<file path="config.mk">
export PLATFORM = asap7
export DESIGN_NAME = softmax_tile_feeder
export DESIGN_NICKNAME = d
export VERILOG_FILES = /design/src/rtl/softmax_tile_feeder.sv
export SDC_FILE = /design/constraint.sdc
export NUM_CORES = 1
export LEC_CHECK = 0
export ABC_AREA = 1
export ABC_CLOCK_PERIOD_IN_PS = 289
export BUFFER_PORTS_ARGS = -buffer_cell BUFx2_ASAP7_75t_R
export CORE_ASPECT_RATIO = 0.6
export CORE_MARGIN = 1
export CORE_UTILIZATION = 62
export CORNER = BC
export CTS_CLUSTER_SIZE = 12
export DETAILED_ROUTE_END_ITERATION = 7
export PLACE_DENSITY_LB_ADDON = 0.1
export SLEW_MARGIN = 20
export SYNTH_ARGS = -nofsm -noshare
export SYNTH_HDL_FRONTEND = slang
export SYNTH_SLANG_ARGS = --single-unit
</file>
<file path="constraint.sdc">
# times in ps, capacitances in fF
create_clock -name clk -period 289 [get_ports clk]
set_clock_uncertainty 10 [all_clocks]
set_input_delay 28.9 -clock clk [delete_from_list [all_inputs] [get_ports clk]]
set_output_delay 28.9 -clock clk [all_outputs]
set_load 2 [all_outputs]
</file>
<file path="src/rtl/softmax_tile_feeder.sv">
`default_nettype none
// ============================================================================
//  Module      : softmax_tile_feeder
//  Description : Transmit side of the softmax_vec tile interface. Loads one
//                row of TOTAL_ELEMENTS scalars from a valid/ready stream,
//                pulses start, then replays the row as TILE_SIZE-wide beats
//                separated by GAP_CYCLES idle cycles. The next row is not
//                accepted until softmax_vec reports done.
//  Ports       : clk, rst            - clock, synchronous active-high reset
//                in_valid/in_data    - upstream element stream (in)
//                in_ready            - feeder accepts an element (out)
//                en, start           - softmax_vec enable / row-start pulse
//                X_tile_in           - tile data, element 0 in the MSBs
//                tile_in_valid       - tile beat valid
//                done                - softmax_vec row complete (in)
//                busy, row_done      - row in flight / row-complete pulse
//  Revision    : 1.0 - initial release
// ============================================================================
module softmax_tile_feeder #(
    parameter int WIDTH          = 32,
    parameter int TOTAL_ELEMENTS = 16,
    parameter int TILE_SIZE      = 4,
    parameter int GAP_CYCLES     = 1
) (
    input  logic                       clk,
    input  logic                       rst,
    input  logic                       in_valid,
    input  logic [WIDTH-1:0]           in_data,
    output logic                       in_ready,
    output logic                       en,
    output logic                       start,
    output logic [TILE_SIZE*WIDTH-1:0] X_tile_in,
    output logic                       tile_in_valid,
    input  logic                       done,
    output logic                       busy,
    output logic                       row_done
);

    localparam int c_NUM_TILES = TOTAL_ELEMENTS / TILE_SIZE;
    localparam int c_TILE_W    = (c_NUM_TILES > 1) ? $clog2(c_NUM_TILES) : 1;
    localparam int c_POS_W     = (TILE_SIZE > 1) ? $clog2(TILE_SIZE) : 1;
    localparam int c_GAP_W     = (GAP_CYCLES > 1) ? $clog2(GAP_CYCLES) : 1;

    localparam logic [c_TILE_W-1:0] c_LAST_TILE = c_TILE_W'(c_NUM_TILES - 1);
    localparam logic [c_POS_W-1:0]  c_LAST_POS  = c_POS_W'(TILE_SIZE - 1);
    localparam logic [c_GAP_W-1:0]  c_LAST_GAP  = c_GAP_W'((GAP_CYCLES > 0) ? GAP_CYCLES - 1 : 0);

    localparam logic [2:0] S_LOAD      = 3'd0;
    localparam logic [2:0] S_START     = 3'd1;
    localparam logic [2:0] S_SEND      = 3'd2;
    localparam logic [2:0] S_GAP       = 3'd3;
    localparam logic [2:0] S_WAIT_DONE = 3'd4;

    generate
        if ((TILE_SIZE < 1) || (TOTAL_ELEMENTS < TILE_SIZE) ||
            (TOTAL_ELEMENTS % TILE_SIZE != 0) || (GAP_CYCLES < 0)) begin : g_bad_params
            $error("softmax_tile_feeder: TOTAL_ELEMENTS must be a non-zero multiple of TILE_SIZE");
        end
    endgenerate

    logic [2:0]                 r_state;
    logic [c_TILE_W-1:0]        r_ld_tile;   // write pointer, split as tile/position
    logic [c_POS_W-1:0]         r_ld_pos;
    logic [c_TILE_W-1:0]        r_tile;      // tile currently on X_tile_in
    logic [c_GAP_W-1:0]         r_gap;
    logic                       r_done_seen;
    logic [WIDTH-1:0]           r_buf [c_NUM_TILES][TILE_SIZE];

    logic                       r_in_ready;
    logic                       r_en;
    logic                       r_start;
    logic [TILE_SIZE*WIDTH-1:0] r_x;
    logic                       r_tile_valid;
    logic                       r_busy;
    logic                       r_row_done;

    logic                       w_accept;
    logic                       w_last_elem;
    logic [c_TILE_W-1:0]        w_next_tile;
    logic [TILE_SIZE*WIDTH-1:0] w_next_x;

    assign w_accept    = (r_state == S_LOAD) && in_valid && r_in_ready;
    assign w_last_elem = (r_ld_tile == c_LAST_TILE) && (r_ld_pos == c_LAST_POS);
    assign w_next_tile = (r_state == S_START) ? '0 : r_tile + 1'b1;

    // Element j of the tile lands in the j-th slot from the top.
    always_comb begin
        w_next_x = '0;
        for (int j = 0; j < TILE_SIZE; j++) begin
            w_next_x[(TILE_SIZE-1-j)*WIDTH +: WIDTH] = r_buf[w_next_tile][j];
        end
    end

    // Row buffer carries no reset; its contents are only read after a full load.
    always_ff @(posedge clk) begin
        if (w_accept) begin
            r_buf[r_ld_tile][r_ld_pos] <= in_data;
        end
    end

    always_ff @(posedge clk) begin
        if (rst) begin
            r_state      <= S_LOAD;
            r_ld_tile    <= '0;
            r_ld_pos     <= '0;
            r_tile       <= '0;
            r_gap        <= '0;
            r_done_seen  <= 1'b0;
            r_in_ready   <= 1'b0;
            r_en         <= 1'b0;
            r_start      <= 1'b0;
            r_x          <= '0;
            r_tile_valid <= 1'b0;
            r_busy       <= 1'b0;
            r_row_done   <= 1'b0;
        end else begin
            r_en         <= 1'b1;
            r_start      <= 1'b0;
            r_tile_valid <= 1'b0;
            r_row_done   <= 1'b0;
            case (r_state)
                S_LOAD: begin
                    r_in_ready <= 1'b1;
                    if (w_accept) begin
                        if (w_last_elem) begin
                            r_state     <= S_START;
                            r_start     <= 1'b1;
                            r_busy      <= 1'b1;
                            r_in_ready  <= 1'b0;
                            r_done_seen <= 1'b0;
                            r_ld_tile   <= '0;
                            r_ld_pos    <= '0;
                        end else if (r_ld_pos == c_LAST_POS) begin
                            r_ld_pos  <= '0;
                            r_ld_tile <= r_ld_tile + 1'b1;
                        end else begin
                            r_ld_pos <= r_ld_pos + 1'b1;
                        end
                    end
                end
                S_START: begin
                    r_state      <= S_SEND;
                    r_tile       <= w_next_tile;
                    r_tile_valid <= 1'b1;
                    r_x          <= w_next_x;
                end
                S_SEND: begin
                    if (done) begin
                        r_done_seen <= 1'b1;
                    end
                    if (r_tile == c_LAST_TILE) begin
                        // A done already seen (or arriving with the last beat)
                        // completes the row right after the final beat.
                        if (done || r_done_seen) begin
                            r_state    <= S_LOAD;
                            r_row_done <= 1'b1;
                            r_busy     <= 1'b0;
                            r_in_ready <= 1'b1;
                        end else begin
                            r_state <= S_WAIT_DONE;
                        end
                    end else if (GAP_CYCLES == 0) begin
                        r_tile       <= w_next_tile;
                        r_tile_valid <= 1'b1;
                        r_x          <= w_next_x;
                    end else begin
                        r_state <= S_GAP;
                        r_gap   <= '0;
                    end
                end
                S_GAP: begin
                    if (done) begin
                        r_done_seen <= 1'b1;
                    end
                    if (r_gap == c_LAST_GAP) begin
                        r_state      <= S_SEND;
                        r_tile       <= w_next_tile;
                        r_tile_valid <= 1'b1;
                        r_x          <= w_next_x;
                    end else begin
                        r_gap <= r_gap + 1'b1;
                    end
                end
                S_WAIT_DONE: begin
                    if (done || r_done_seen) begin
                        r_state    <= S_LOAD;
                        r_row_done <= 1'b1;
                        r_busy     <= 1'b0;
                        r_in_ready <= 1'b1;
                    end
                end
                default: begin
                    r_state <= S_LOAD;
                end
            endcase
        end
    end

    assign in_ready      = r_in_ready;
    assign en            = r_en;
    assign start         = r_start;
    assign X_tile_in     = r_x;
    assign tile_in_valid = r_tile_valid;
    assign busy          = r_busy;
    assign row_done      = r_row_done;

endmodule
`default_nettype wire

</file>
# ---- Word-level counts from Yosys, hierarchy flattened
# Memories as Yosys holds them, arrays and structs flattened.
# Index checks and enable logic that the tools add are counted.
dict set report word_totals {
  ff_bits 145
  ramBits 512
  out_inout_bits 134
  wordCells 102
  n_memories 1
}
dict set report op_classes {
  add_sub_neg 4
  order_cmp 2
  n_eq_ne 14
  n_mux 44
  bitwise_logic 3
  n_reduce_logical 21
}
# memory depth width rd rd_clocked_by_memory_dff write_ports line
set memory_table {}
lappend memory_table {r_buf 4 128 1 0 1 67} ;# logic [WIDTH-1:0] r_buf [c_NUM_TILES][TILE_SIZE];
# op count
set ops {}
lappend ops {{$mux W128} 2}
lappend ops {{$pmux W128 S2} 1}
lappend ops {{$demux W32 S2} 1}
lappend ops {{$mux W32} 1}
lappend ops {{$mux W1} 19}
lappend ops {{$mux W3} 6}
lappend ops {{$pmux W3 S5} 1}
lappend ops {{$mux W2} 6}
lappend ops {{$ne A2 B2 Y1 const B} 6}
lappend ops {{$reduce_and A4 Y1} 3}
lappend ops {{$pmux W1 S2} 4}
lappend ops {{$reduce_and A2 Y1} 4}
lappend ops {{$reduce_bool A2 Y1} 4}
lappend ops {{$add A2 B1 Y2 const B} 3}
lappend ops {{$eq A2 B2 Y1 const B} 3}
lappend ops {{$eq A3 B2 Y1 const B} 2}
lappend ops {{$pmux W1 S3} 2}
lappend ops {{$logic_and A1 B1 Y1} 4}
lappend ops {{$pmux W2 S2} 1}
lappend ops {{$eq A3 B1 Y1 const B} 1}
lappend ops {{$eq A3 B3 Y1 const B} 1}
lappend ops {{$ge A3 B3 Y1 const B} 1}
lappend ops {{$logic_not A3 Y1} 1}
lappend ops {{$lt A3 B1 Y1 const B} 1}
lappend ops {{9 further kinds} 10}

# ---- Longest topological paths before layout
# Gate-level depths: netlist (run 1).
dict set report depth {
  ltp_word 6
  ltp_mapped 10
  mapped_depth_nobuf 7
}

# ---- Worst setup path after synthesis (run 1)
# OpenSTA, ideal clock, no wires.
dict set report synth_path {
  path_kind {register -> register}
  from {register r_state[0]}
  to {register r_x[16], in the netlist X_tile_in[16]}
  setup_time_ps 15.1
  t_arrival_ps 199.5
  required_time_ps 263.9
  slack_ps 64.4
  stages_incl_launch_ff 10
  n_path_buf 2
  cell_sequence {DFFHQNx1 INVx1 NAND3x1 NAND2x1 BUFx3 INVx2 BUFx3 AOI21x1 NOR2x1 AOI21x1}
}
dict set report synth_via {
  elab_chain_cells 5
}
# item line
set synth_lines {}
lappend synth_lines {{start: declaration} 61} ;# logic [2:0] r_state;
lappend synth_lines {{start signal: assignment} 103} ;# r_state <= S_LOAD;
lappend synth_lines {{start signal: assignment} 126} ;# r_state <= S_START;
lappend synth_lines {{start signal: assignment} 142} ;# r_state <= S_SEND;
lappend synth_lines {{$eq A3 B1 Y1} {84, 121}}
lappend synth_lines {{$mux W2} 84} ;# assign w_next_tile = (r_state == S_START) ? '0 : r_tile + 1'b1;
lappend synth_lines {{$mem_v2 Z4 W128} --}
lappend synth_lines {{$mux W128} 175} ;# if (r_gap == c_LAST_GAP) begin
lappend synth_lines {{$pmux W128 S2} 121} ;# case (r_state)
lappend synth_lines {{end signal: assignment} 145} ;# r_x <= w_next_x;
lappend synth_lines {{end signal: assignment} 165} ;# r_x <= w_next_x;
lappend synth_lines {{end signal: assignment} 179} ;# r_x <= w_next_x;
lappend synth_lines {{end: declaration} 72} ;# logic [TILE_SIZE*WIDTH-1:0] r_x;
# Several ways; a longest one is shown, not always the timed one. The select of a mux whose other input is x is not followed.
# A chain may end at the register's enable or synchronous reset.

# ---- Worst setup path after layout (run 1)
dict set report layout_path {
  from {register r_state[0]}
  to {register r_x[98], in the netlist X_tile_in[98]}
}
# The elaborated chain is that of the path after synthesis.

==> results of run 1 <==
[metal layers]
layer | share of wire, % | global-route usage (%) | wire, µm | vias up
M7 | 0 | 0 | 0 | -
M6 | 0 | 0 | 0 | 2
M5 | 2.3 | 2.369 | 260 | 2
M4 | 14 | 4.340 | 1619 | 276
M3 | 46 | 29.23 | 5221 | 2377
M2 | 38 | 38.48 | 4326 | 18420
M1 | - | - | - | 12440
[power groups by stage]
stage	sequential (µW)	clock [µW]	combinational (µW)
final	3690	3240	514
after global routing	3690	3360	536
after CTS	3690	3240	510
after detailed placement	3790	0	470
after global placement	3790	0	462
after floorplan	3780	0	413
[kinds of logic after synthesis]
kind of cell | Yosys count | synth area share (%)
AO/OA/AOI/OAI | 1104 | 24.67
XOR/XNOR | 1 | 0.03310
buffers and inverters | 905 | 10.57
flip-flops | 656 | 39.47
AND/OR/NAND/NOR | 1177 | 25.26
[worst max-delay path, delay by kind of cell, from the launching register on]
kind | cells | cell delay, ps
and+or+nand+nor | 3 | 64
DFF | 1 | 51
buffers and inverters | 2 | 43
AOI/OAI and AO/OA | 3 | 35
[per-stage QoR]
step	hold WS [ps]	util, %	cells	instance area, µm²	power (µW)
detailed placement	27.05	64.46	4029	495.2	4259
global placement	26.56	64.46	4029	495.2	4249
floorplan	25.13	-	3843	484.6	4198
CTS	0.06545	68.37	4244	525.3	7447
finish	5.582	68.43	4246	525.7	7448
global route	1.248	68.43	4246	525.7	7582
[cells in the mapped netlist]
cell type / count
AOI211x1: 50
INVx2: 3
INVx1: 581
BUFx3: 60
OA211x2: 1
NOR2x1: 500
NAND2x2: 11
BUFx4f: 4
XOR2x2: 1
OAI21x1: 388
NOR2x2: 3
BUFx6f: 16
AND2x2: 21
AO21x1: 393
BUFx2: 241
AND3x1: 7
NAND2x1: 377
AND4x1: 3
OA21x2: 48
NAND3x1: 255
DFFHQNx1: 656
AOI21x1: 224
[worst max-delay path by stage]
stage	start	endpoint	slack (ps)	cells past startpoint
6_report	r_state[0]	X_tile_in[98]	0.1	8
3_3_place_gp	r_state[0]	X_tile_in[5]	26	8
3_5_place_dp	r_state[0]	X_tile_in[38]	24	7
5_1_grt	r_state[0]	X_tile_in[98]	5	8
2_1_floorplan	r_state[0]	X_tile_in[16]	64	9
4_1_cts	r_state[0]	X_tile_in[19]	12	7
[state kept, by name, summed over array words and instances, names as in the netlist, 2 cells and up]
register and flops:
r_state 3, r_buf 512, X_tile_in 128, r_tile 2, r_ld_pos 2, r_ld_tile 2
[area by class of cell]
type | instances | area (µm²) | share of cell area [%]
Clock inverter | 1 | 0.07290 | 0.01387
Inverter | 584 | 25.69 | 4.887
Multi-Input combinational cell | 2282 | 243.0 | 46.23
Tap cell | 198 | 5.774 | 1.098
Clock buffer | 73 | 19.71 | 3.750
Timing Repair Buffer | 452 | 40.10 | 7.627
Sequential cell | 656 | 191.3 | 36.40
[timing repair]
item                       CTS  global route
hold buffers               141             0
hold endpoints to repair   244             0
setup endpoints to repair    0            14
gates resized for setup      0             7
setup buffers                0             2
==> flow_metrics.tcl, run 1 <==
set metrics [dict create \
    final_cell_mix "653 x DFFHQNx1, 576 x INVx1, 496 x NOR2x1" \
    synth.top_cell.area_share_pct 39.47 \
    clk_pin_slew_worst_paths_ps 10 \
    swShare_pct 23.12 \
    critical_path.cell_chain "INVx2 > NAND2x2 > OAI21x1 > BUFx24 > NAND2x2 > AOI21x1 > NOR2x1 > AOI21x1" \
    grt_pass1_vias 30510 \
    drt-total-wl_mm 11.43 \
    die_y_um 23.66 \
    cp_slowest_cell "DFFHQNx2" \
    tightestPinTransition_ps 241.9 \
    critPathMaxStageDelay_ps 51 \
    power_frac_seq_pct 49.5 \
    gp_congestion 0.5936 \
    grt_pass1_wl_mm 17.18 \
    netlist_area_um2 484.6 \
    power.density_nw_per_um2 14170 \
    overflow 0 \
    cts.path.max_buffers 3 \
    comb_power_share_pct 6.9 \
    ys_types 22 \
    p_leak_uw 0.3572 \
    cts_root_buf "BUFx8" \
    status "completed" \
    postSynthCellCount 3843 \
    dp_hpwl_mm 7.683 \
    post-place-ws_ps 24.12 \
    nFillCells 3849 \
    route.detailed.drc 0 \
    crit_required_ps 350 \
    vias 33510 \
    syn_to_final_growth_pct 8.485 \
    vdd_drop_max_mv 7.332 \
    viasPerCell 7.893 \
    regToRegSetupSlack_ps 0.1 \
    drive_gt1_share_pct 15.76 \
    start_util_pct 63.08 \
    io_buffer_count 169 \
    cts_tree "done" \
    rows 79 \
    synthTopCellsByArea "DFFHQNx1 39%, OAI21x1 9.3%, NOR2x1 9.0%" \
    first_pass_iters 4 \
    finalHoldViolCount 0 \
    clkLatencyLatePin_ps 81 \
    yosysSeqAreaShare_pct 39.47 \
    hp-class "in2reg" \
    cts_max_level 2 \
    fin_crit_sh_pct 99.97 \
    die_x_um 38.09 \
    avgSynthCellArea_um2 0.1261 \
    postRouteAntennaNets 0 \
    r2r-start "r_state[0]" \
    grt_max_degree 64 \
    rsz0062_at_grt "false" \
    core_area_um2 768.3 \
    r2r_end "X_tile_in[98]" \
    whs_path_depth 4 \
    holdPathEnd "r_buf[3][36]" \
    internal_power_uw 5726 \
    fmax_ghz 3.461 \
    endpoint_kind "register" \
    ys.warnings.count 1 \
    dieArea_um2 901.1 \
    p_switching_uw 1722 \
    fin_crit_ps 288.9 \
    antenna_cells 0 \
    maxCapViolations 0 \
    slew_headroom_pct 24.41 \
    reg2regPathDepth 8 \
    cp_max_fo 62 \
    numCtsBuffers 60 \
    layout_commonest_cell "DFFHQNx1" \
    clock_sinks 656 \
    ios 170 \
    nNetsFinal 4072 \
    drv_slew 0 \
    syn-num-nets 3879 \
    wire_per_inst_um 2.691 \
    hp-start "in_data[4]" \
    layout_setup_ws_ps 0.1003 \
    grt_usage_pct 15.19 \
    setup_viol 0 \
    ys_ff_latch 656 \
    cp.arrival_ps 350 \
    first_iter_violations 662 \
    tns_ps 0 \
    yosysTopAreaCell "DFFHQNx1" \
    clockPowerShare_pct 43.6 \
    start_kind "register" \
    crit_type "reg2reg" \
]
Power figures use the tool's default switching activity.
==> inputs of run 2 (changes only) <==
--- a/config.mk
+++ b/config.mk
@@ -5,12 +5,12 @@
 export SDC_FILE = /design/constraint.sdc
 export NUM_CORES = 1
 export LEC_CHECK = 0
-export ABC_AREA = 1
+export ABC_AREA = 0
 export ABC_CLOCK_PERIOD_IN_PS = 289
 export BUFFER_PORTS_ARGS = -buffer_cell BUFx2_ASAP7_75t_R
 export CORE_ASPECT_RATIO = 0.6
 export CORE_MARGIN = 1
-export CORE_UTILIZATION = 62
+export CORE_UTILIZATION = 61
 export CORNER = BC
 export CTS_CLUSTER_SIZE = 12
 export DETAILED_ROUTE_END_ITERATION = 7
==> run 2 against run 1 <==
Sequential cell count stayed put. Setup slack improved by 11 ps. Via count is 20% lower. Critical path type unchanged. Largest cell class is now registers.
==> flow_metrics.tcl, run 2 <==
set metrics [dict create \
    postCtsSetupBuffers 0 \
    overflow 0 \
    synth_flop_cell "DFFHQNx1" \
    cts.path.max_buffers 3 \
    postSynth.asyncResetShare_pct 0 \
    tightestPinTransition_ps 142.3 \
    die_x_um 35.27 \
    rsz0062_at_grt "false" \
    wire_per_inst_um 2.706 \
    startpoint "r_state[2]" \
    postRouteAntennaNets 0 \
    whs_path_depth 4 \
    core_area_um2 654.6 \
    route.detailed.drc 0 \
    ys.warnings.count 1 \
    synth.top_cell.area_share_pct 47.23 \
    crit_required_ps 340 \
    status "completed" \
    cts_root_buf "BUFx8" \
    crit_type "reg2reg" \
    finalHoldViolCount 0 \
    finalHoldWorstSlack_ps 3.867 \
    yosysTopAreaCell "DFFHQNx1" \
    avgSynthCellArea_um2 0.1367 \
    die_y_um 21.96 \
    synthTopCellsByArea "DFFHQNx1 47%, AO21x1 13%, NOR2x1 8.5%" \
    nNetsFinal 3182 \
    holdPathEnd "r_buf[2][115]" \
    fin_crit_sh_pct 96.11 \
    hp-start "in_data[19]" \
    drt-total-wl_mm 9.007 \
    clkLatencyLatePin_ps 82 \
    grt_pass1_vias 24820 \
    r2r_end "X_tile_in[111]" \
    maxCapViolations 0 \
    clock_sinks 656 \
    ios 170 \
    numCtsBuffers 60 \
    viasPerCell 8.099 \
    nFillCells 3286 \
    drive_gt1_share_pct 32.33 \
    multi_input_area_um2 183.6 \
    placed_cells 3138 \
    final_cell_mix "656 x DFFHQNx1, 580 x AO21x1, 393 x NOR2x1" \
    start_util_pct 61.88 \
    grt_pass1_wl_mm 13.69 \
    syn_to_final_growth_pct 8.131 \
    power.density_nw_per_um2 17620 \
    r2r-start "r_state[2]" \
    first_pass_iters 6 \
    top_register "r_buf" \
    largest_reg_flops 512 \
    io_buffer_count 169 \
    antenna_cells 0 \
    yosysMostFrequentCell "DFFHQNx1" \
    ys_ff_latch 656 \
    rows 73 \
    hp-class "in2reg" \
    cts-resized-gates 0 \
    regToRegSetupSlack_ps 11 \
    ys_types 33 \
    cts_max_level 2 \
    fin_crit_ps 277.7 \
    synth.cells.most_frequent "656 x DFFHQNx1, 580 x AO21x1, 393 x NOR2x1" \
    grt_max_degree 78 \
    fmax_ghz 3.600 \
    slew_headroom_pct 55.55 \
    cp.arrival_ps 328 \
    dieArea_um2 774.4 \
    vdd_drop_max_mv 8.688 \
    grt_usage_pct 13.87 \
    drv_slew 0 \
    endpoint_kind "register" \
    p_leak_uw 0.3006 \
    tns_ps 0 \
    postSynthCellCount 2963 \
    netlist_area_um2 405.0 \
    first_iter_violations 606 \
    layout.cells.non_filler 3329 \
    vias 26960 \
    start_kind "register" \
    cp_max_fo 46 \
    syn-num-nets 2999 \
    gp_congestion 0.5618 \
    dp_hpwl_mm 5.522 \
    setup_viol 0 \
    cts_tree "done" \
    reg2regPathDepth 7 \
    clk_pin_slew_worst_paths_ps 10 \
    layout_commonest_cell "DFFHQNx1" \
    regArea_um2 191.3 \
    yosysSeqAreaShare_pct 47.23 \
]
==> run 2: changes by cell type after synthesis, sizes merged, moves of 85 or more <==
cell	before	now
INV	584	175
OAI21	388	2
NAND2	388	163
NAND3	255	4
AO21	393	664
AND2	21	175
OA211	1	96
OA21	48	133
AOI21	224	2
NOR2	503	393
==> run 2: what timing repair did <==
action,in CTS,in global routing
setup endpoints to repair,0,0
endpoints found under the hold margin,525,0
hold buffers,129,0
==> run 2: through the flow <==
stage | setup slack (ps) | utilization [%] | total power, µW | instance area (µm²)
3_3_place_gp | 38.13 | 62.59 | 4622 | 409.7
5_1_grt | 11.37 | 66.91 | 7865 | 438.0
6_report | 11.25 | 66.91 | 7719 | 438.0
3_5_place_dp | 33.00 | 62.59 | 4631 | 409.7
2_1_floorplan | 57.86 | - | 4563 | 405.0
4_1_cts | 29.01 | 66.91 | 7721 | 438.0
==> run 2: logic make-up (layout without fill, tap and decap cells) <==
logic type             after synthesis  in the layout  synth area share, %
XOR/XNOR                             5              5               0.1980
AND/OR/NAND/NOR                    852            852                18.59
AO/OA/AOI/OAI                     1016           1016                26.39
buffers and inverters              434            617                7.599
flip-flops                         656            656                47.23
==> run 2: worst max-delay path by stage <==
stage	slack, ps	end
global route	11	X_tile_in[45]
CTS	29	X_tile_in[46]
finish	11	X_tile_in[111]
global placement	38	X_tile_in[35]
detailed placement	33	X_tile_in[36]
floorplan	58	r_buf[2][67]
==> run 2: final cells by class <==
cell class	instances	area share, %
Multi-Input combinational cell	1873	41.91
Clock buffer	61	4.301
Inverter	175	1.748
Clock inverter	1	0.01664
Timing Repair Buffer	380	7.131
Tap cell	183	1.218
Sequential cell	656	43.68
==> run 2: power by group <==
part / internal (µW) / total [µW] / switching [µW]
combinational: 381 / 629 / 247
clock: 1860 / 3150 / 1290
sequential: 3790 / 3940 / 150
==> run 2: critical path: stages, from the launching register on <==
cell,delay [ps]
DFFHQNx1,39
BUFx3,25
INVx1,23
OA31x2,27
BUFx3,33
AND2x2,34
AO21x1,18
AOI221x1,11
==> run 2: layer usage <==
layer	part of all wire, %	GRT usage [%]	wire [µm]	vias to the layer above
M1	-	-	-	10170
M2	40	36.34	3592	14800
M3	45	26.46	4058	1767
M4	13	3.071	1166	223
M5	2.1	2.104	189	3
M6	0	0	0	0
M7	0	0	0	-
==> inputs of run 3 (changes only) <==
--- a/config.mk
+++ b/config.mk
@@ -14,6 +14,7 @@
 export CORNER = BC
 export CTS_CLUSTER_SIZE = 12
 export DETAILED_ROUTE_END_ITERATION = 7
+export HOLD_SLACK_MARGIN = 15.0
 export PLACE_DENSITY_LB_ADDON = 0.1
 export SLEW_MARGIN = 20
 export SYNTH_ARGS = -nofsm -noshare
==> run 3 against run 2 <==
Count of clock-buffer cells in the layout unchanged. Wire length is 0.12% higher. Fmax down 0.25%. First-iteration DRC count decreased by 7.8%. Critical path depth stayed put. Setup slack worse by 0.70 ps. Global-route usage about the same. Cell count grew 1.3%. Sequential share of layout area fell by 0.32 points.
==> flow_metrics.tcl, run 3 (synthesis gave the netlist of run 2 again) <==
set metrics [dict create \
    layout_commonest_cell "DFFHQNx1" \
    regToRegSetupSlack_ps 11 \
    vias 27270 \
    power.density_nw_per_um2 17530 \
    endpoint_kind "register" \
    hp-start "in_data[25]" \
    drive_gt1_share_pct 33.26 \
    rows 73 \
    gp_congestion 0.5618 \
    fin_crit_sh_pct 96.35 \
    r2r-start "r_state[2]" \
    largest_reg_flops 512 \
    antenna_cells 0 \
    slew_headroom_pct 55.25 \
    maxCapViolations 0 \
    finalHoldViolCount 0 \
    nFillCells 3274 \
    numCtsBuffers 60 \
    grt_pass1_wl_mm 13.74 \
    route.detailed.drc 0 \
    cts.path.max_buffers 3 \
    fin_crit_ps 278.4 \
    postRouteAntennaNets 0 \
    crit_type "reg2reg" \
    postCtsSetupBuffers 0 \
    final_cell_mix "656 x DFFHQNx1, 580 x AO21x1, 393 x NOR2x1" \
    critPathMaxStageDelay_ps 39 \
    p_leak_uw 0.3028 \
    cp_slowest_cell "DFFHQNx1" \
    holdPathEnd "r_buf[3][121]" \
    first_iter_violations 559 \
    die_y_um 21.96 \
    hp-class "in2reg" \
    cts_max_level 2 \
    vdd_drop_max_mv 8.697 \
    drt-total-wl_mm 9.018 \
    fmax_ghz 3.591 \
    clockPowerShare_pct 40.8 \
    final_util_pct 67.40 \
    rsz0062_at_grt "false" \
    clk_pin_slew_worst_paths_ps 10 \
    viasPerCell 8.084 \
    finalHoldWorstSlack_ps 18.31 \
    grt_usage_pct 13.90 \
    io_buffer_count 169 \
    crit_required_ps 340 \
    r2r_end "X_tile_in[114]" \
    clkLatencyLatePin_ps 82 \
    internal_power_uw 6043 \
    start_kind "register" \
    tns_ps 0 \
    wire_per_inst_um 2.674 \
    overflow 0 \
    cts-resized-gates 0 \
    cp_max_fo 46 \
    cp.arrival_ps 329 \
    start_util_pct 61.88 \
    die_x_um 35.27 \
    grt_pass1_vias 25050 \
    clock_sinks 656 \
    placed_cell_area_um2 409.7 \
    total_power_uw 7732 \
    ios 170 \
    dp_hpwl_mm 5.522 \
    nNetsFinal 3226 \
    power_frac_seq_pct 51.0 \
    p_switching_uw 1689 \
    dieArea_um2 774.4 \
    setup_viol 0 \
    reg2regPathDepth 7 \
    swShare_pct 21.84 \
    whs_path_depth 5 \
    critical_path.cell_chain "BUFx3 > INVx1 > OA31x2 > BUFx3 > AND2x2 > AO21x1 > AOI221x1" \
    first_pass_iters 4 \
    cts_tree "done" \
    core_area_um2 654.6 \
    comb_power_share_pct 8.3 \
    final_area_um2 441.2 \
    drv_slew 0 \
    status "completed" \
    top_register "r_buf" \
    tightestPinTransition_ps 143.2 \
    cp_common_cell "BUFx3" \
    cts_root_buf "BUFx8" \
    grt_max_degree 78 \
    cts_hold_buf 173 \
    syn_to_final_growth_pct 8.923 \
]
run 3: cell count changes in the layout (fill, tap and decap cells not counted), sizes merged:
cell,before,now
BUF,441,485
run 3: final cells by class:
class	count	area, µm²	share of cell area (%)
Sequential cell	656	191.3	43.36
Multi-Input combinational cell	1873	183.6	41.61
Timing Repair Buffer	424	34.44	7.806
Clock buffer	61	18.84	4.270
Inverter	175	7.655	1.735
Tap cell	183	5.336	1.210
Clock inverter	1	0.07290	0.01652
run 3: power groups by stage:
stage               clock, µW  sequential (µW)  combinational, µW
floorplan                   0             4020                538
global placement            0             4040                583
detailed placement          0             4040                590
CTS                      3150             3950                637
global route             3260             3950                670
finish                   3150             3940                638
run 3: metal layers:
metal	share of wire, %	vias up	global-route usage, %	wire, µm
M1	-	10260	-	-
M2	40	14950	36.21	3590
M3	45	1819	26.57	4067
M4	13	240	3.076	1152
M5	2.3	2	2.230	207
M6	0.011	0	0	1
M7	0	-	0	0
run 3: worst max-delay path: cells and delay by family, from the launching register on:
family	cells	cell delay [ps]
buffers and inverters	3	80
AO/OA/AOI/OAI	3	57
flip-flops	1	39
AND/OR/NAND/NOR	1	35
run 3: stage by stage:
stage                     cells  setup slack (ps)
final                      3373             10.56
after global routing       3373             11.36
after CTS                  3373             29.01
after detailed placement   3138             33.00
after global placement     3138             38.13
after floorplan            2963             57.86
run 3: worst max path at each step:
stage | slack (ps) | end | cells after the start | startpoint
2_1_floorplan | 58 | r_buf[2][67] | 8 | r_state[0]
3_3_place_gp | 38 | X_tile_in[35] | 7 | r_state[2]
3_5_place_dp | 33 | X_tile_in[36] | 7 | r_state[2]
4_1_cts | 29 | X_tile_in[46] | 7 | r_state[2]
5_1_grt | 11 | X_tile_in[45] | 7 | r_state[2]
6_report | 11 | X_tile_in[114] | 7 | r_state[2]
